===== config.mk =====
export PLATFORM = ihp-sg13g2
export DESIGN_NAME = mem_port_arbiter
export DESIGN_NICKNAME = d
export VERILOG_FILES = /design/src/rtl/mem_port_arbiter.sv
export SDC_FILE = /design/constraint.sdc
export NUM_CORES = 1
export LEC_CHECK = 0
export BUFFER_PORTS_ARGS = -buffer_cell sg13g2_buf_2
export CAP_MARGIN = 30
export CORE_MARGIN = 22
export CORE_UTILIZATION = 45
export DETAILED_ROUTE_END_ITERATION = 8
export PLACE_DENSITY = 0.71
export SLEW_MARGIN = 20
export SYNTH_ARGS = -nofsm -noshare
export SYNTH_HDL_FRONTEND = slang
export SYNTH_SLANG_ARGS = --single-unit

===== constraint.sdc =====
create_clock -name clk -period 1.3 [get_ports clk]
set_input_delay 0.26 -clock clk [delete_from_list [all_inputs] [get_ports clk]]
set_output_delay 0.26 -clock clk [all_outputs]
set_load 0.1 [all_outputs]

===== src/rtl/mem_port_arbiter.sv =====
`default_nettype none
// ============================================================================
// Module      : mem_port_arbiter
// Description : Round-robin arbiter sharing one registered-read memory port
//               between an instruction-fetch port and a load/store data port.
//               Formats store lanes/byte enables and extends load data.
// Revision    : 1.0 - initial release
// ============================================================================
module mem_port_arbiter #(
    parameter int AW = 32,
    parameter int DW = 32
) (
    input  logic          clk,
    input  logic          rst_n,
    input  logic          i_req,
    input  logic [AW-1:0] i_addr,
    output logic          i_gnt,
    output logic          i_rvalid,
    output logic [DW-1:0] i_rdata,
    input  logic          d_req,
    input  logic          d_we,
    input  logic [1:0]    d_size,
    input  logic          d_unsigned,
    input  logic [AW-1:0] d_addr,
    input  logic [DW-1:0] d_wdata,
    output logic          d_gnt,
    output logic          d_rvalid,
    output logic [DW-1:0] d_rdata,
    output logic          d_err,
    output logic          m_en,
    output logic          m_wr_en,
    output logic [AW-1:0] m_addr,
    output logic [DW-1:0] m_wdata,
    output logic [3:0]    m_be,
    input  logic [DW-1:0] m_rdata
);

    typedef enum logic [1:0] {
        IDLE  = 2'd0,
        ISSUE = 2'd1,
        RESP  = 2'd2,
        ERR   = 2'd3
    } state_t;

    state_t        state_q;
    logic          last_d_q;     // 1 when the data port was granted last
    logic          is_d_q;
    logic          we_q;
    logic          uns_q;
    logic [1:0]    size_q;
    logic [AW-1:0] addr_q;
    logic [DW-1:0] wdata_q;
    logic [3:0]    be_q;
    logic [DW-1:0] i_rdata_q;
    logic [DW-1:0] d_rdata_q;

    logic          in_idle;
    logic          d_bad;
    logic [DW-1:0] wdata_d;
    logic [3:0]    be_d;
    logic [7:0]    byte_sel;
    logic [15:0]   half_sel;
    logic [DW-1:0] load_fmt;

    // Grants are only offered from IDLE and never while reset is held
    assign in_idle = rst_n && (state_q == IDLE);
    assign i_gnt   = in_idle && i_req && (!d_req || last_d_q);
    assign d_gnt   = in_idle && d_req && (!i_req || !last_d_q);

    // Illegal size or misaligned half/word data access
    assign d_bad = (d_size == 2'b11) ||
                   ((d_size == 2'b01) && d_addr[0]) ||
                   ((d_size == 2'b00) && (d_addr[1:0] != 2'b00));

    // Replicate store data across lanes and build byte enables
    always_comb begin
        wdata_d = d_wdata;
        be_d    = 4'b0000;
        case (d_size)
            2'b00: begin
                wdata_d = d_wdata;
                be_d    = 4'b1111;
            end
            2'b01: begin
                wdata_d = {2{d_wdata[15:0]}};
                be_d    = 4'b0011 << d_addr[1:0];
            end
            2'b10: begin
                wdata_d = {4{d_wdata[7:0]}};
                be_d    = 4'b0001 << d_addr[1:0];
            end
            default: begin
                wdata_d = d_wdata;
                be_d    = 4'b0000;
            end
        endcase
        if (!d_we) begin
            be_d = 4'b0000;
        end
    end

    // Select the addressed lane of the read word and extend it
    always_comb begin
        case (addr_q[1:0])
            2'd1:    byte_sel = m_rdata[15:8];
            2'd2:    byte_sel = m_rdata[23:16];
            2'd3:    byte_sel = m_rdata[31:24];
            default: byte_sel = m_rdata[7:0];
        endcase
        half_sel = addr_q[1] ? m_rdata[31:16] : m_rdata[15:0];
        case (size_q)
            2'b01:   load_fmt = {{16{!uns_q && half_sel[15]}}, half_sel};
            2'b10:   load_fmt = {{24{!uns_q && byte_sel[7]}}, byte_sel};
            default: load_fmt = m_rdata;
        endcase
    end

    // Memory-side outputs are only live while issuing
    assign m_en    = (state_q == ISSUE);
    assign m_wr_en = (state_q == ISSUE) && is_d_q && we_q;
    assign m_be    = (state_q == ISSUE) ? be_q : 4'b0000;
    assign m_addr  = {addr_q[AW-1:2], 2'b00};
    assign m_wdata = wdata_q;

    // Response side: pass read data through in RESP, hold it otherwise
    assign i_rvalid = (state_q == RESP) && !is_d_q;
    assign d_rvalid = (state_q == RESP) && is_d_q;
    assign i_rdata  = i_rvalid ? m_rdata  : i_rdata_q;
    assign d_rdata  = d_rvalid ? load_fmt : d_rdata_q;
    assign d_err    = (state_q == ERR);

    // Arbitration FSM, command capture and read-data hold registers
    always_ff @(posedge clk) begin
        if (!rst_n) begin
            state_q   <= IDLE;
            last_d_q  <= 1'b1;
            is_d_q    <= 1'b0;
            we_q      <= 1'b0;
            uns_q     <= 1'b0;
            size_q    <= 2'b00;
            addr_q    <= '0;
            wdata_q   <= '0;
            be_q      <= 4'b0000;
            i_rdata_q <= '0;
            d_rdata_q <= '0;
        end else begin
            case (state_q)
                IDLE: begin
                    if (i_gnt) begin
                        last_d_q <= 1'b0;
                        is_d_q   <= 1'b0;
                        we_q     <= 1'b0;
                        addr_q   <= i_addr;
                        be_q     <= 4'b0000;
                        state_q  <= ISSUE;
                    end else if (d_gnt) begin
                        last_d_q <= 1'b1;
                        is_d_q   <= 1'b1;
                        we_q     <= d_we;
                        uns_q    <= d_unsigned;
                        size_q   <= d_size;
                        addr_q   <= d_addr;
                        wdata_q  <= wdata_d;
                        be_q     <= be_d;
                        state_q  <= d_bad ? ERR : ISSUE;
                    end
                end
                ISSUE: begin
                    state_q <= (is_d_q && we_q) ? IDLE : RESP;
                end
                RESP: begin
                    i_rdata_q <= i_rdata;
                    d_rdata_q <= d_rdata;
                    state_q   <= IDLE;
                end
                default: begin
                    state_q <= IDLE;
                end
            endcase
        end
    end

endmodule
`default_nettype wire


===== ihp-sg13g2_excerpts/config.mk =====
# Some lines of ihp-sg13g2/config.mk
# A value set with ?= is a default, which the design's own settings replace.
export DONT_USE_CELLS += \
sg13g2_lgcp_1 \
sg13g2_sighold \
sg13g2_slgcp_1 \
sg13g2_dfrbp_2
export IO_PLACER_V ?= Metal2
export IO_PLACER_H ?= Metal3
export CORE_MARGIN ?= 17.5
export PLACE_DENSITY ?= 0.65
export MIN_ROUTING_LAYER    ?= Metal2
export MAX_ROUTING_LAYER    ?= Metal5

===== ihp-sg13g2_excerpts/tech.lef =====
# Some lines of ihp-sg13g2/lef/sg13g2_tech.lef
LAYER Metal2
  TYPE ROUTING ;
  DIRECTION VERTICAL ;
  PITCH 0.48 ;
  WIDTH 0.20 ;
END Metal2
LAYER Metal3
  TYPE ROUTING ;
  DIRECTION HORIZONTAL ;
  PITCH 0.42 ;
  WIDTH 0.20 ;
END Metal3
LAYER Metal4
  TYPE ROUTING ;
  DIRECTION VERTICAL ;
  PITCH 0.48 ;
  WIDTH 0.20 ;
END Metal4
LAYER Metal5
  TYPE ROUTING ;
  DIRECTION HORIZONTAL ;
  PITCH 0.42 ;
  WIDTH 0.20 ;
END Metal5
# Some lines of ihp-sg13g2/lef/sg13g2_stdcell.lef
SITE CoreSite
  CLASS CORE ;
  SIZE 0.48 BY 3.78 ;
END CoreSite

===== ihp-sg13g2_excerpts/setRC.tcl =====
# Some lines of ihp-sg13g2/setRC.tcl
# Resistance in kohm and capacitance in pF, per um of wire. Final timing uses extracted values instead.
set_layer_rc -layer Metal2 -resistance 2.53519E-03 -capacitance 1.69121E-04
set_layer_rc -layer Metal3 -resistance 1.54329E-03 -capacitance 1.82832E-04
set_layer_rc -layer Metal4 -resistance 6.31424E-04 -capacitance 1.66454E-04
set_layer_rc -layer Metal5 -resistance 6.84051E-04 -capacitance 8.57431E-05
set_wire_rc -signal -resistance 2.07259E-03 -capacitance 1.73072E-04
set_wire_rc -clock -resistance 2.48603E-03 -capacitance 1.44812E-04

===== ihp-sg13g2_excerpts/cells.lib =====
/* Excerpt of the cell library that the flow read, with its values unchanged. It holds, for a
   selection of cell families, the type with the most total area after synthesis of the first run.
   Some cells of the worst setup path after layout of the first run are included. Delay tables are
   given for some arcs of that path, cut to the rows and columns near its slews and loads. Where
   several tables fit an arc's edges, the slowest sets its delay; tables that set no delay on this
   path are left out. Further tables are examples, with their first few index points only.
   Everything else is left out. */
/* ihp-sg13g2/lib/sg13g2_stdcell_typ_1p20V_25C.lib */
library (sg13g2_stdcell_typ_1p20V_25C) {
  delay_model : table_lookup;
  capacitive_load_unit (1,pf);
  leakage_power_unit : "1pW";
  time_unit : "1ns";
  voltage_unit : "1V";
  input_threshold_pct_fall : 50;
  input_threshold_pct_rise : 50;
  nom_temperature : 25;
  nom_voltage : 1.2;
  output_threshold_pct_fall : 50;
  output_threshold_pct_rise : 50;
  slew_lower_threshold_pct_fall : 20;
  slew_lower_threshold_pct_rise : 20;
  slew_upper_threshold_pct_fall : 80;
  slew_upper_threshold_pct_rise : 80;
  operating_conditions (sg13g2_stdcell_typ_1p20V_25C) {
    process : 1;
    temperature : 25;
    voltage : 1.2;
  }
  power_lut_template (POWER_7x7ds1) {
    variable_1 : input_transition_time;
    variable_2 : total_output_net_capacitance;
  }
  lu_table_template (TIMING_DELAY_7x7ds1) {
    variable_1 : input_net_transition;
    variable_2 : total_output_net_capacitance;
  }
  power_lut_template (passive_POWER_7x1ds1) {
    variable_1 : input_transition_time;
  }
  cell (sg13g2_a21oi_1) {
    area : 9.072;
    cell_leakage_power : 114.477;
    pin (Y) {
      direction : "output";
      function : "!((A1*A2)+B1)";
    }
    pin (A1) {
      direction : "input";
      capacitance : 0.00301392;
    }
    pin (A2) {
      direction : "input";
      capacitance : 0.00304949;
    }
    pin (B1) {
      direction : "input";
      capacitance : 0.00287829;
    }
  }
  cell (sg13g2_a221oi_1) {
    area : 14.5152;
    pin (Y) {
      direction : "output";
      function : "!((A1*A2)+(B1*B2)+C1)";
      timing () {
        related_pin : "B1";
        timing_sense : negative_unate;
        timing_type : combinational;
        when : "(A1 * !A2 * B2 * !C1)";
        cell_rise (TIMING_DELAY_7x7ds1) {
          index_1 ("0.0186, 0.0966");
          index_2 ("0.001, 0.0234");
          values ( \
            "0.0954356, 0.296232", \
            "0.122105, 0.32595" \
          );
        }
      }
    }
    pin (A1) {
      direction : "input";
      capacitance : 0.00296655;
    }
    pin (A2) {
      direction : "input";
      capacitance : 0.00300247;
    }
    pin (B1) {
      direction : "input";
      capacitance : 0.00292453;
    }
    pin (B2) {
      direction : "input";
      capacitance : 0.00302059;
    }
    pin (C1) {
      direction : "input";
      capacitance : 0.0028559;
    }
  }
  cell (sg13g2_and2_2) {
    area : 10.8864;
    pin (X) {
      direction : "output";
      function : "(A*B)";
      timing () {
        related_pin : "B";
        timing_sense : positive_unate;
        timing_type : combinational;
        cell_fall (TIMING_DELAY_7x7ds1) {
          index_1 ("0.0186, 0.0966");
          index_2 ("0.001, 0.0468");
          values ( \
            "0.074497, 0.139171", \
            "0.114146, 0.179688" \
          );
        }
      }
    }
    pin (A) {
      direction : "input";
      capacitance : 0.00253864;
    }
    pin (B) {
      direction : "input";
      capacitance : 0.00255322;
    }
  }
  cell (sg13g2_buf_16) {
    area : 45.36;
    pin (X) {
      direction : "output";
      function : "A";
      timing () {
        related_pin : "A";
        timing_sense : positive_unate;
        timing_type : combinational;
        cell_fall (TIMING_DELAY_7x7ds1) {
          index_1 ("0.0186, 0.0966, 0.174");
          index_2 ("0.001, 0.3744");
          values ( \
            "0.0631229, 0.12956", \
            "0.100157, 0.167888", \
            "0.124746, 0.194519" \
          );
        }
      }
    }
    pin (A) {
      direction : "input";
      capacitance : 0.0170499;
    }
  }
  cell (sg13g2_buf_8) {
    area : 23.5872;
    pin (X) {
      direction : "output";
      function : "A";
      timing () {
        related_pin : "A";
        timing_sense : positive_unate;
        timing_type : combinational;
        cell_rise (TIMING_DELAY_7x7ds1) {
          index_1 ("0.0186, 0.0966");
          index_2 ("0.001, 0.1872");
          values ( \
            "0.0558704, 0.128711", \
            "0.0936785, 0.167695" \
          );
        }
      }
    }
    pin (A) {
      direction : "input";
      capacitance : 0.00856578;
    }
  }
  cell (sg13g2_dfrbpq_1) {
    area : 48.9888;
    cell_leakage_power : 510.516;
    pin (Q) {
      direction : "output";
      function : "IQ";
    }
    pin (CLK) {
      direction : "input";
      capacitance : 0.00276968;
      internal_power () {
        rise_power (passive_POWER_7x1ds1) {
          index_1 ("0.0186, 0.0966, 0.174");
          values ( \
            "0.0110468, 0.0106605, 0.0106869" \
          );
        }
      }
    }
    pin (D) {
      direction : "input";
      capacitance : 0.00141962;
    }
    pin (RESET_B) {
      direction : "input";
      capacitance : 0.00508666;
    }
    ff (IQ,IQN) {
      clear : "RESET_B'";
      clocked_on : "CLK";
      next_state : "D";
    }
  }
  cell (sg13g2_dfrbpq_2) {
    area : 50.8032;
    pin (Q) {
      direction : "output";
      function : "IQ";
      timing () {
        related_pin : "CLK";
        timing_sense : non_unate;
        timing_type : rising_edge;
        cell_rise (TIMING_DELAY_7x7ds1) {
          index_1 ("0.0186, 0.0966");
          index_2 ("0.001, 0.0468, 0.078");
          values ( \
            "0.167479, 0.239245, 0.282804", \
            "0.205028, 0.276785, 0.320311" \
          );
        }
      }
    }
    pin (CLK) {
      direction : "input";
      capacitance : 0.00277906;
    }
    pin (D) {
      direction : "input";
      capacitance : 0.00142328;
    }
    pin (RESET_B) {
      direction : "input";
      capacitance : 0.00513072;
    }
    ff (IQ,IQN) {
      clear : "RESET_B'";
      clocked_on : "CLK";
      next_state : "D";
    }
  }
  cell (sg13g2_mux2_1) {
    area : 18.144;
    cell_leakage_power : 246.339;
    pin (X) {
      direction : "output";
      function : "(!S*A0)+(S*A1)";
      internal_power () {
        related_pin : "S";
        rise_power (POWER_7x7ds1) {
          index_1 ("0.0186, 0.0966, 0.174");
          index_2 ("0.001, 0.0234, 0.039");
          values ( \
            "0.00907677, 0.00945737, 0.00948487", \
            "0.00898543, 0.00934673, 0.00940513", \
            "0.00895423, 0.00924473, 0.00930633" \
          );
        }
      }
    }
    pin (A0) {
      direction : "input";
      capacitance : 0.00278055;
    }
    pin (A1) {
      direction : "input";
      capacitance : 0.00288461;
    }
    pin (S) {
      direction : "input";
      capacitance : 0.00505031;
    }
  }
  cell (sg13g2_mux2_2) {
    area : 19.9584;
    pin (X) {
      direction : "output";
      function : "(!S*A0)+(S*A1)";
      timing () {
        related_pin : "S";
        timing_sense : negative_unate;
        timing_type : combinational;
        when : "(A0 * !A1)";
        cell_fall (TIMING_DELAY_7x7ds1) {
          index_1 ("0.0186, 0.0966");
          index_2 ("0.001, 0.0468");
          values ( \
            "0.15996, 0.238554", \
            "0.193317, 0.272163" \
          );
        }
      }
    }
    pin (A0) {
      direction : "input";
      capacitance : 0.00277208;
    }
    pin (A1) {
      direction : "input";
      capacitance : 0.00287527;
    }
    pin (S) {
      direction : "input";
      capacitance : 0.00504218;
    }
  }
  cell (sg13g2_nand2_1) {
    area : 7.2576;
    cell_leakage_power : 81.2456;
    pin (Y) {
      direction : "output";
      function : "!(A*B)";
    }
    pin (A) {
      direction : "input";
      capacitance : 0.00288593;
    }
    pin (B) {
      direction : "input";
      capacitance : 0.00297812;
    }
  }
}

== Yosys cells after proc, flatten, opt, wreduce, memory -nomap -nowiden ==
Index checks and enable logic that the tools add are counted.

* Register bits after elaboration: 140
* Bits of input ports: 136
* Output and inout port bits: 139
* Logic and storage cells: 77

* Equal/unequal tests: 12
* Shifts and indexed selects: 2
* Multiplexer cells: 22
* Bitwise logic cells: 1
* Reductions and logical operators: 29

{| class="wikitable"
|+ Operators by type and width
! operator !! count
|-
| 32-bit 2-to-1 mux || 4
|-
| 32-bit case mux with 2 select lines || 2
|-
| 8-bit case mux with 3 select lines || 1
|-
| 16-bit 2-to-1 mux || 1
|-
| 4-bit 2-to-1 mux || 4
|-
| 2-bit equality test (second input constant) || 7
|-
| 1-bit logical AND || 14
|-
| 4-bit case mux with 3 select lines || 1
|-
| 2-bit by 1-bit equality test with 1-bit output (second input constant) || 4
|-
| 2-bit 2-to-1 mux || 4
|-
| 1-bit logical NOT || 5
|-
| 2-bit logical NOT || 2
|-
| 1-bit logical OR || 4
|-
| 1-bit 2-to-1 mux || 4
|-
| 2-bit case mux with 2 select lines || 1
|-
| 2-bit nonzero test || 2
|-
| 1-bit by 2-bit left shift with 4-bit output (first input constant) || 1
|-
| 2-bit by 2-bit left shift with 4-bit output (first input constant) || 1
|-
| 3-bit != test (second input constant) || 1
|-
| 3-bit AND reduction || 1
|-
| 2-bit AND reduction || 1
|-
| 1-bit inverter || 1
|}

== Depth between registers and ports, before layout ==
Gate-level depths: netlist of the first run.

* Depth in word-level cells: 8
* Depth in mapped cells: 8
* Mapped depth without buffers: 5

== Worst setup path after synthesis of the first run ==
OpenSTA, ideal clock, no wires.

* Path type: flip-flop to output port
* From: register state_q[0]
* To: output d_rdata[0]
* Data arrival time: 1547 ps
* Data required time: 1040 ps
* Path slack: -507 ps
* Cell stages (with the launch flop): 6
* Path buffers: 2
* Cells stage by stage: dfrbpq_1 > nand3b_1 > buf_2 > inv_1 > buf_1 > a21oi_1

* Word-level cells in the longest chain between the ends: 3

{| class="wikitable"
|+ RTL lines
! what !! RTL line !! RTL
|-
| start: declaration || 45 || <nowiki>state_t state_q;</nowiki>
|-
| start signal: assignment || 165 || <nowiki>state_q <= d_bad ? ERR : ISSUE;</nowiki>
|-
| start signal: assignment || 169 || <nowiki>state_q <= (is_d_q && we_q) ? IDLE : RESP;</nowiki>
|-
| 2-bit equality test || 127 || <nowiki>assign d_rvalid = (state_q == RESP) && is_d_q;</nowiki>
|-
| 1-bit logical AND || 127 ||
|-
| via d_rvalid || 27 || <nowiki>output logic d_rvalid,</nowiki>
|-
| 32-bit 2-to-1 mux || 129 || <nowiki>assign d_rdata = d_rvalid ? load_fmt : d_rdata_q;</nowiki>
|-
| end: declaration || 28 || <nowiki>output logic [DW-1:0] d_rdata,</nowiki>
|}

The timed path passes the listed nets, and every way through them passes these cells.

== Worst setup path after layout of the first run ==
* From: register addr_q[1]
* To: output d_rdata[28]

* Word-level cells in the longest chain between the ends: 5
* Elaborated cells on any way between the ends: 9
* Classes of those cells: eq/ne (3); mux (4); reduce/logical (2)

{| class="wikitable"
|+ RTL lines
! what !! RTL line !! RTL
|-
| start: declaration || 51 || <nowiki>logic [AW-1:0] addr_q;</nowiki>
|-
| start signal: assignment || 153 || <nowiki>addr_q <= i_addr;</nowiki>
|-
| start signal: assignment || 162 || <nowiki>addr_q <= d_addr;</nowiki>
|-
| 2-bit equality test or 2-bit by 1-bit equality test with 1-bit output (tied branches) || 104 || <nowiki>case (addr_q[1:0])</nowiki>
|-
| 8-bit case mux with 3 select lines || 104 ||
|-
| 1-bit logical AND || 113 || <nowiki>2'b10: load_fmt = {{24{!uns_q && byte_sel[7]}}, byte_sel};</nowiki>
|-
| 32-bit case mux with 2 select lines (*) || 111 || <nowiki>case (size_q)</nowiki>
|-
| 32-bit 2-to-1 mux (*) || 129 ||
|}

Every way passes the cells marked *; elsewhere a longest branch is shown, timed or not.

== The excerpt's cells in the synthesized netlist of the first run ==
{| class="wikitable"
|+ Instances and area
! cell type !! count !! area of all instances (µm²)
|-
| dfrbpq_1 || 140 || 6858.4
|-
| mux2_1 || 105 || 1905.1
|-
| a21oi_1 || 82 || 743.9
|-
| nand2_1 || 79 || 573.4
|-
| a221oi_1 || 33 || 479.0
|-
| buf_8 || 12 || 283.0
|-
| buf_16 || 4 || 181.4
|-
| mux2_2 || 1 || 20.0
|-
| and2_2 || 1 || 10.9
|-
| types not in the excerpt (26) || 434 || 3556.7
|-
| total || 891 || 14611.9
|}

== Slew, load and delay along the final worst setup path of the first run ==
Loads are pin plus wire capacitance. Wire resistance can move a delay away from a plain table lookup.

* Path type: flip-flop to output port
* Launch clock arrival: 0.3660 ns

{| class="wikitable"
|+ Arc by arc
! cell type !! arc !! edges !! wire delay to the input (ns) !! input slew (ns) !! fanout !! load capacitance (pF) !! cell delay (ns) !! arrival at the output (ns)
|-
| dfrbpq_2 || CLK -> Q || rise -> rise || 0.0000 || 0.0256 || 4 || 0.0337 || 0.2216 || 0.5876
|-
| mux2_2 || S -> X || rise -> fall || 0.0009 || 0.0791 || 2 || 0.0154 || 0.2105 || 0.7990
|-
| and2_2 || B -> X || fall -> fall || 0.0003 || 0.0533 || 1 || 0.0040 || 0.0964 || 0.8958
|-
| a221oi_1 || B1 -> Y || fall -> rise || 0.0000 || 0.0235 || 1 || 0.0089 || 0.1678 || 1.0637
|-
| buf_4 || A -> X || rise -> rise || 0.0001 || 0.1741 || 4 || 0.0485 || 0.1823 || 1.2461
|-
| buf_8 || A -> X || rise -> rise || 0.0003 || 0.0675 || 7 || 0.0317 || 0.0916 || 1.3380
|-
| a22oi_1 || B1 -> Y || rise -> fall || 0.0003 || 0.0304 || 1 || 0.0203 || 0.1249 || 1.4631
|-
| buf_16 || A -> X || fall -> fall || 0.0004 || 0.1456 || 1 || 0.1036 || 0.1338 || 1.5973
|}

* Data arrival time: 1.5992 ns
* Data required time: 1.0400 ns
* Path slack: -0.5592 ns

==> flow_metrics.tcl, run 1 <==
set metrics [dict create \
    status "finished with violations" \
    violations "fanout limit, setup timing" \
    routed_wl_mm 42.0 \
    rsz0062_at_grt "yes" \
    nets 1607 \
    grt_pass1_vias 8222 \
    worstPathMaxFanout 7 \
    drv_fanout 1 \
    port-buffer-count 272 \
    maxCapViolCount 0 \
    timing.critical_path.buf_inv 3 \
    preCtsSetupSlack_ps -234 \
    cts_inserted_buffers 49 \
    clk_latency_ps 370 \
    die_w_um 224 \
    drive_gt1_frac 0.314 \
    total_power_mw 15.2 \
    use_metal3 0.162 \
    root_buffer "buf_8" \
    p_leak_nw 794 \
    wl_metal3_mm 17.5 \
    skew_ps 8.67 \
    cts_tree "built" \
    antenna_cells 0 \
    fmax_ghz 0.538 \
    ioPinCount 275 \
    synth_top_area_frac 0.469 \
    row_count 47 \
    cts_sinks 140 \
    drt_iter0_drc 384 \
    viasPerCell 5.45 \
    metal2_usage 0.281 \
    fin_crit_ps 1860 \
    max_slew_margin 0.798 \
    grt_pass1_wl_mm 61.0 \
    top_usage_layer "Metal2" \
    h-tree-depth 5 \
    clockBufferDepth 3 \
    metal4_usage 0.00174 \
    yosys.area.top_type "dfrbpq_1" \
    synth.distinct_cells 35 \
    track_usage 0.108 \
    required_ps 1040 \
    dp.final_hpwl_mm 32.6 \
    synth-main-ff-cell "dfrbpq_1" \
    netlist_area_um2 14600 \
    areaGrowthSynthToFinish_pct 62.8 \
    place.gp.congestion 0.596 \
    setup_viol 82 \
    layout_commonest_cell "buf_2" \
    drcViolationCount 0 \
    start_kind "flop" \
    irDropWorstVdd_v 0.0160 \
    slowest_stage "dfrbpq_2" \
    final_cells 1481 \
    crit_path_cell_trace "mux2_2 > and2_2 > a221oi_1 > buf_4 > buf_8 > a22oi_1 > buf_16" \
    gr-total-overflow 0 \
    seq_area_frac_synth 0.469 \
    power.density_nw_per_um2 640 \
    metal4_length_mm 1.64 \
    finalHoldViolCount 0 \
    grt_max_degree 17 \
    hold_buffers 0 \
    worst_pin_slew_ps 507 \
    period_share 1.43 \
    nWellTaps 0 \
    max_stage_delay_ps 220 \
    clk_pin_slew_ps 30 \
    wl_per_cell_um 28.3 \
    start_util 0.457 \
    final_cell_mix "227 x buf_2, 149 x buf_1, 140 x tiehi, 135 x dfrbpq_1, 113 x inv_1" \
    via_count 8076 \
    drtAntennaViolNets 0 \
    crit_type "flop to output pin" \
    synth_cells 891 \
    ys_ff_latch 140 \
    dp.cells 1351 \
    cp_data_arrival_time_ps 1600 \
    die_area_um2 50300 \
    core_um2 32000 \
    grt_antenna_before_repair 0 \
    firstDrtPassIters 5 \
    final_max_slew_viol_count 0 \
    final.setup.worst_slack_ps -559 \
    yosys-top-cells-area "dfrbpq_1 47%, mux2_1 13%, a21oi_1 5.1%" \
    yosysWarnings 1 \
    hp-class "primary input to flop" \
    syn_avg_cell_area_um2 16.4 \
    die_y_um 224 \
    critical-path-top-delay-family "buffers and inverters" \
    end_kind "output pin" \
    wirelength_metal2_mm 22.9 \
]
-- repair_timing --
item,4_1_cts,5_1_grt
cloned,0,0
pin swaps,32,23
resized for setup,47,68
setup endpoints to repair,84,123
setup buffers,47,28
-- sequential cells by signal, summed over array words and instances (netlist names) --
name / cells
addr_q: 32
d_rdata_q: 32
i_rdata_q: 32
m_wdata: 32
be_q: 4
size_q: 2
state_q: 2
is_d_q: 1
last_d_q: 1
uns_q: 1
we_q: 1
-- final cells by class --
class,count,area [um2]
repair buffers,498,7640
flip-flops and latches,140,6870
fillers,1332,8190
multi-input cells,536,6070
inverters,104,613
clock buffers,49,1500
clock inverters,12,65.3
tie cells,142,1030
-- per-layer routing --
layer | up-vias | part of all wire
Metal2 | 3700 | 0.54
Metal5 | - | 0
Metal1 | 4118 | -
Metal4 | 0 | 0.039
Metal3 | 258 | 0.42
-- cell usage after synthesis, types with 2 or more instances --
master    count
a221oi_1     33
a22oi_1      35
mux2_1      105
nor3_1       19
nand2b_1     17
a21oi_1      82
and2_1       40
nor2b_1       4
nand4_1       5
nand2_1      79
buf_4         9
buf_2        21
a21o_1        2
and3_1        2
buf_8        12
dfrbpq_1    140
buf_1        63
nor2_1       43
nand3_1       3
nand3b_1      5
inv_1       103
o21ai_1      53
buf_16        4
-- where the power goes --
| group | switching, mW | internal [mW] | total (mW) |
|---|---|---|---|
| combinational | 2.09 | 1.57 | 3.66 |
| sequential | 0.0855 | 6.20 | 6.29 |
| clock | 1.61 | 3.67 | 5.28 |
| total | 3.78 | 11.4 | 15.2 |
-- worst paths after layout --
kind / start / endpoint / slack [ps] / cells after the start
worst max-delay path: addr_q[1] / d_rdata[28] / -560 / 7
worst min-delay path: d_unsigned / uns_q / 80 / 3
worst max register to register: addr_q[1] / d_rdata_q[26] / -80 / 7
worst min register to register: be_q[2] / be_q[2] / 290 / 2
-- cells by family (layout without fill, tap and decap cells) --
kind of cell | count (synthesis) | in the layout | synth area share
multiplexers | 106 | 106 | 0.132
AND/OR/NAND/NOR | 222 | 222 | 0.126
buffers and inverters | 213 | 663 | 0.125
other | 2 | 142 | 0.000993
flip-flops | 140 | 140 | 0.469
AO/OA/AOI/OAI | 206 | 206 | 0.145
XOR/XNOR | 2 | 2 | 0.00199
-- per-stage QoR --
step	utilization	TNS [ps]	area, um2	hold slack [ps]
floorplan	-	-9100	15700	267
global placement	0.654	-5450	20900	283
detailed placement	0.654	-5480	20900	284
CTS	0.724	-26100	23100	59.0
global route	0.744	-32340	23800	61.5
finish	0.744	-26080	23800	78.1
-- tightest hold or removal path, delay by kind of cell --
kind | cells | cell delay, ps
buffers and inverters | 1 | 60
AOI/OAI and AO/OA | 1 | 50
and+or+nand+nor | 1 | 30
(Power assumes the default switching activity.)
==> run 2, diff against run 1 <==
HOLD_SLACK_MARGIN = 0.05   (was unset)
REMOVE_ABC_BUFFERS = 1   (was unset)
==> run 2 against run 1 <==
The run still ends with fanout limit, setup timing unresolved. Largest power group unchanged. Critical path type unchanged. Worst hold slack improved by 12 ps. Combinational power grew 15%. Clock skew increased by 1.8 ps. Sequential share of layout area decreased by 2.6 points. Critical path depth unchanged. Worst setup slack worse by 120 ps. First-iteration DRC count grew 100%.
==> flow_metrics.tcl, run 2 (synthesis results as in run 1) <==
set metrics [dict create \
    p_switching_mw 4.07 \
    via_count 9220 \
    antenna_cells 0 \
    drive_gt1_frac 0.370 \
    final_cell_mix "217 x buf_2, 196 x buf_1, 140 x tiehi, 138 x dfrbpq_1, 117 x buf_16" \
    ioPinCount 275 \
    end_kind "output pin" \
    finalHoldViolCount 0 \
    grt_antenna_before_repair 0 \
    slowest_stage "a221oi_1" \
    drcViolationCount 0 \
    start_util 0.457 \
    holdWs_ps 90.5 \
    maxCapViolCount 0 \
    p_leak_nw 730 \
    drtAntennaViolNets 0 \
    routed_wl_mm 50.2 \
    cts_sinks 140 \
    switching_share 0.257 \
    clk_pin_slew_ps 30 \
    worstPathMaxFanout 8 \
    die_w_um 224 \
    p_clk_frac 0.337 \
    power.density_nw_per_um2 608 \
    rsz0062_at_grt "yes" \
    finish.instance_area_um2 26100 \
    grt_pass1_wl_mm 64.4 \
    max_stage_delay_ps 250 \
    max_slew_margin 0.894 \
    crit_path_cell_trace "mux2_1 > and3_2 > a221oi_1 > buf_4 > buf_8 > a22oi_1 > buf_16" \
    viasPerCell 5.86 \
    place.gp.congestion 0.573 \
    root_buffer "buf_8" \
    wl_per_cell_um 31.9 \
    skew_ps 10.5 \
    cp_data_arrival_time_ps 1720 \
    route.top_layer_used "Metal5" \
    final_cells 1574 \
    required_ps 1040 \
    pwr-share-comb 0.266 \
    metal4_length_mm 4.40 \
    track_usage 0.113 \
    wl_metal3_mm 19.4 \
    fin_crit_ps 1980 \
    setup_viol 175 \
    wirelength_metal2_mm 26.3 \
    crit_type "flop to output pin" \
    row_count 47 \
    p_int_mw 11.8 \
    hp-class "primary input to flop" \
    h-tree-depth 5 \
    layout_commonest_cell "buf_2" \
    cts_tree "built" \
    clockBufferDepth 3 \
    grt_max_degree 17 \
    final_max_slew_viol_count 0 \
    fin_util 0.816 \
    start_kind "flop" \
    core_um2 32000 \
    drt_iter0_drc 777 \
    setup_tns_ps -51930 \
    grt_pass1_vias 8618 \
    final.setup.worst_slack_ps -679 \
    dp.cells 1370 \
    die_area_um2 50300 \
    areaGrowthSynthToFinish_pct 78.6 \
    n_fill_cell 1023 \
    period_share 1.52 \
    pwr-share-seq 0.397 \
    clk_latency_ps 370 \
    fmax_ghz 0.505 \
    dp.final_hpwl_mm 31.9 \
    port-buffer-count 272 \
    gr-total-overflow 0 \
    nets 1700 \
    nWellTaps 0 \
    status "finished with violations" \
    placed_area_um2 21000 \
    firstDrtPassIters 5 \
    cts_inserted_buffers 49 \
    violations "fanout limit, setup timing" \
    die_y_um 224 \
    worst_pin_slew_ps 267 \
    drv_fanout 1 \
    irDropWorstVdd_v 0.0128 \
]
run 2: power groups by stage:
| stage | Sequential (mW) | Combinational [mW] | Clock (mW) |
|---|---|---|---|
| final | 6.29 | 4.22 | 5.35 |
| after global routing | 6.31 | 4.39 | 5.59 |
| after CTS | 6.28 | 3.57 | 5.31 |
| after detailed placement | 6.33 | 3.31 | 0 |
| after global placement | 6.32 | 3.28 | 0 |
| after floorplan | 6.89 | 1.33 | 0 |
run 2: metrics by stage:
stage	setup slack (ps)	power [mW]
after floorplan	-2370	8.22
after global placement	-236	9.60
after detailed placement	-282	9.64
after CTS	-599	15.2
after global routing	-769	16.3
final	-679	15.9
run 2: area by class of cell:
class | instances | area, um2 | area share
inverters | 104 | 608 | 0.0233
tie cells | 142 | 1030 | 0.0395
clock inverters | 12 | 65.3 | 0.00250
clock buffers | 49 | 1500 | 0.0576
multi-input cells | 536 | 6430 | 0.246
flip-flops and latches | 140 | 6860 | 0.263
repair buffers | 591 | 9610 | 0.368
run 2: routing by layer:
| metal | global-route usage | vias to the layer above |
|---|---|---|
| Metal5 | 0.000547 | - |
| Metal4 | 0.00541 | 15 |
| Metal3 | 0.165 | 546 |
| Metal2 | 0.298 | 4348 |
| Metal1 | - | 4311 |
run 2: critical path: cells and delay by family (launching register included):
family,cells,cell delay (ps)
flops,1,230
simple gates,1,120
compound gates,2,370
buf+inv,3,430
mux,1,190
run 2: final timing paths:
check              startpoint            to  slack [ps]  depth (start not counted)
hold reg to reg   m_wdata[25]   m_wdata[25]         290                          2
hold / removal     d_wdata[1]    m_wdata[1]          90                          3
setup / recovery    addr_q[1]   d_rdata[19]        -680                          7
setup reg to reg    addr_q[1]  d_rdata_q[6]        -620                         19
run 2: what timing repair did:
item | CTS | global route
setup buffers | 94 | 59
hold buffers | 1 | 0
hold endpoints to repair | 1 | 0
gates resized for setup | 115 | 230
pin swaps | 43 | 87
gates cloned | 0 | 0
endpoints found under the setup margin | 92 | 173
==> run 3, diff against run 2 <==
PLACE_DENSITY = 0.73   (was 0.71)
clock period = 2.4 ns   (was 1.3 ns; I/O delays follow)
==> run 3 against run 2 <==
The run ends with fanout limit unresolved. Sequential share of layout area increased by 8.7 points. Via count decreased by 20%. Count of clock-buffer cells in the layout unchanged. Clock power decreased by 47%. Register-to-register slack improved by 1300 ps. Sequential cell count unchanged. First-iteration DRC count decreased by 58%. Total power decreased by 52%. Clock skew decreased by 5.3 ps. Global-route usage decreased by 1.7 points.
==> flow_metrics.tcl, run 3 (synthesis results as in run 1) <==
set metrics [dict create \
    status "finished with violations" \
    violations "fanout limit" \
    finalHoldViolCount 0 \
    die_area_um2 50300 \
    cts_sinks 140 \
    hold_depth 3 \
    track_usage 0.0960 \
    drt_iter0_drc 325 \
    via_count 7422 \
    end_kind "output pin" \
    nWellTaps 0 \
    final_max_slew_viol_count 0 \
    hp-class "primary input to flop" \
    drtAntennaViolNets 0 \
    setup_viol 0 \
    h-tree-depth 5 \
    areaGrowthSynthToFinish_pct 34.2 \
    cts_tree "built" \
    hold_buffers 0 \
    p_leak_nw 907 \
    cts_inserted_buffers 49 \
    irDropWorstVdd_v 0.00486 \
    dp.final_hpwl_mm 30.0 \
    gr-total-overflow 0 \
    rsz0062_at_grt "no" \
    final_cell_mix "270 x buf_2, 140 x dfrbpq_1, 140 x tiehi, 115 x inv_1, 105 x mux2_1" \
    maxCapViolCount 0 \
    layout_commonest_cell "buf_2" \
    rr_worst_depth 7 \
    slowest_stage "a22oi_1" \
    core_um2 32000 \
    timing.critical_path.buf_inv 2 \
    cp_data_arrival_time_ps 1790 \
    start_kind "flop" \
    start_util 0.457 \
    die_y_um 224 \
    root_buffer "buf_8" \
    holdWs_ps 291 \
    place.gp.congestion 0.590 \
    n_fill_cell 1686 \
    metal4_length_mm 1.09 \
    max_stage_delay_ps 330 \
    wl_metal3_mm 16.1 \
    viasPerCell 5.45 \
    clockBufferDepth 3 \
    skew_ps 5.17 \
    antenna_cells 0 \
    grt_antenna_before_repair 0 \
    drv_fanout 1 \
    grt_pass1_vias 7692 \
    firstDrtPassIters 4 \
    wirelength_metal2_mm 19.5 \
    total_power_mw 7.68 \
    die_w_um 224 \
    row_count 47 \
    worst_pin_slew_ps 458 \
    critical-path-top-delay-family "compound AO/OA/AOI/OAI gates" \
    fmax_ghz 0.440 \
    required_ps 1920 \
    ioPinCount 275 \
    drcViolationCount 0 \
    crit_path_cell_trace "buf_1 > xor2_1 > a22oi_1 > a221oi_1 > a21oi_1 > buf_2" \
    routed_wl_mm 36.7 \
    wl_per_cell_um 26.9 \
    period_share 0.946 \
    worstPathMaxFanout 8 \
    final_cells 1362 \
    grt_pass1_wl_mm 55.1 \
    port-buffer-count 272 \
    power.density_nw_per_um2 392 \
    clk_latency_ps 370 \
    fin_crit_ps 2270 \
    dp.cells 1293 \
    crit_cells 6 \
    grt_max_degree 17 \
    nets 1488 \
    clk_pin_slew_ps 30 \
    max_slew_margin 0.817 \
    crit_type "flop to output pin" \
    setup_tns_ps 0 \
    drive_gt1_frac 0.250 \
]
==> run 3: changes by cell type in the layout (fill, tap and decap cells not counted), sizes merged <==
cell         change
buf            -211
dlygate4sd3      -1
==> run 3: repair_timing <==
item,in CTS,in global routing
hold endpoints to repair,0,0
pin swaps,2,4
setup buffers,2,6
resized for setup,0,3
setup endpoints to repair,3,28
==> run 3: path summary, 6_finish.rpt <==
path / endpoint / slack (ps) / startpoint
setup / recovery: d_rdata[0] / 130 / size_q[0]
hold / removal: uns_q / 290 / d_unsigned
setup reg to reg: addr_q[2] / 670 / state_q[1]
hold reg to reg: be_q[1] / 300 / be_q[1]
==> run 3: worst min-delay path, cell delays in order <==
cell,delay [ps]
buf_2,60
nand2_1,30
a21oi_1,50
==> run 3: through the flow <==
stage,setup WS (ps),util,area [um2]
finish,129,0.613,19600
global route,1.12,0.613,19600
CTS,1.63,0.611,19600
detailed placement,147,0.562,18000
global placement,189,0.562,18000
floorplan,-1490,-,14400
==> run 3: area by class of cell <==
cell class / instances / area (um2) / area share
clock inverters: 12 / 65.3 / 0.00333
repair buffers: 379 / 3660 / 0.187
flip-flops and latches: 140 / 6860 / 0.350
tie cells: 142 / 1030 / 0.0525
inverters: 104 / 579 / 0.0295
multi-input cells: 536 / 5920 / 0.302
clock buffers: 49 / 1500 / 0.0767
==> run 3: power breakdown <==
part / switching (mW) / total, mW / internal [mW]
Clock: 0.851 / 2.84 / 1.99
Combinational: 1.02 / 1.44 / 0.422
Sequential: 0.0463 / 3.41 / 3.36
Total: 1.91 / 7.68 / 5.77
==> run 3: routing by layer <==
| metal | vias to the layer above | GRT usage | part of all wire |
|---|---|---|---|
| Metal1 | 3876 | - | - |
| Metal2 | 3392 | 0.243 | 0.53 |
| Metal3 | 154 | 0.149 | 0.44 |
| Metal4 | 0 | 0.00227 | 0.030 |
| Metal5 | - | 0 | 0 |
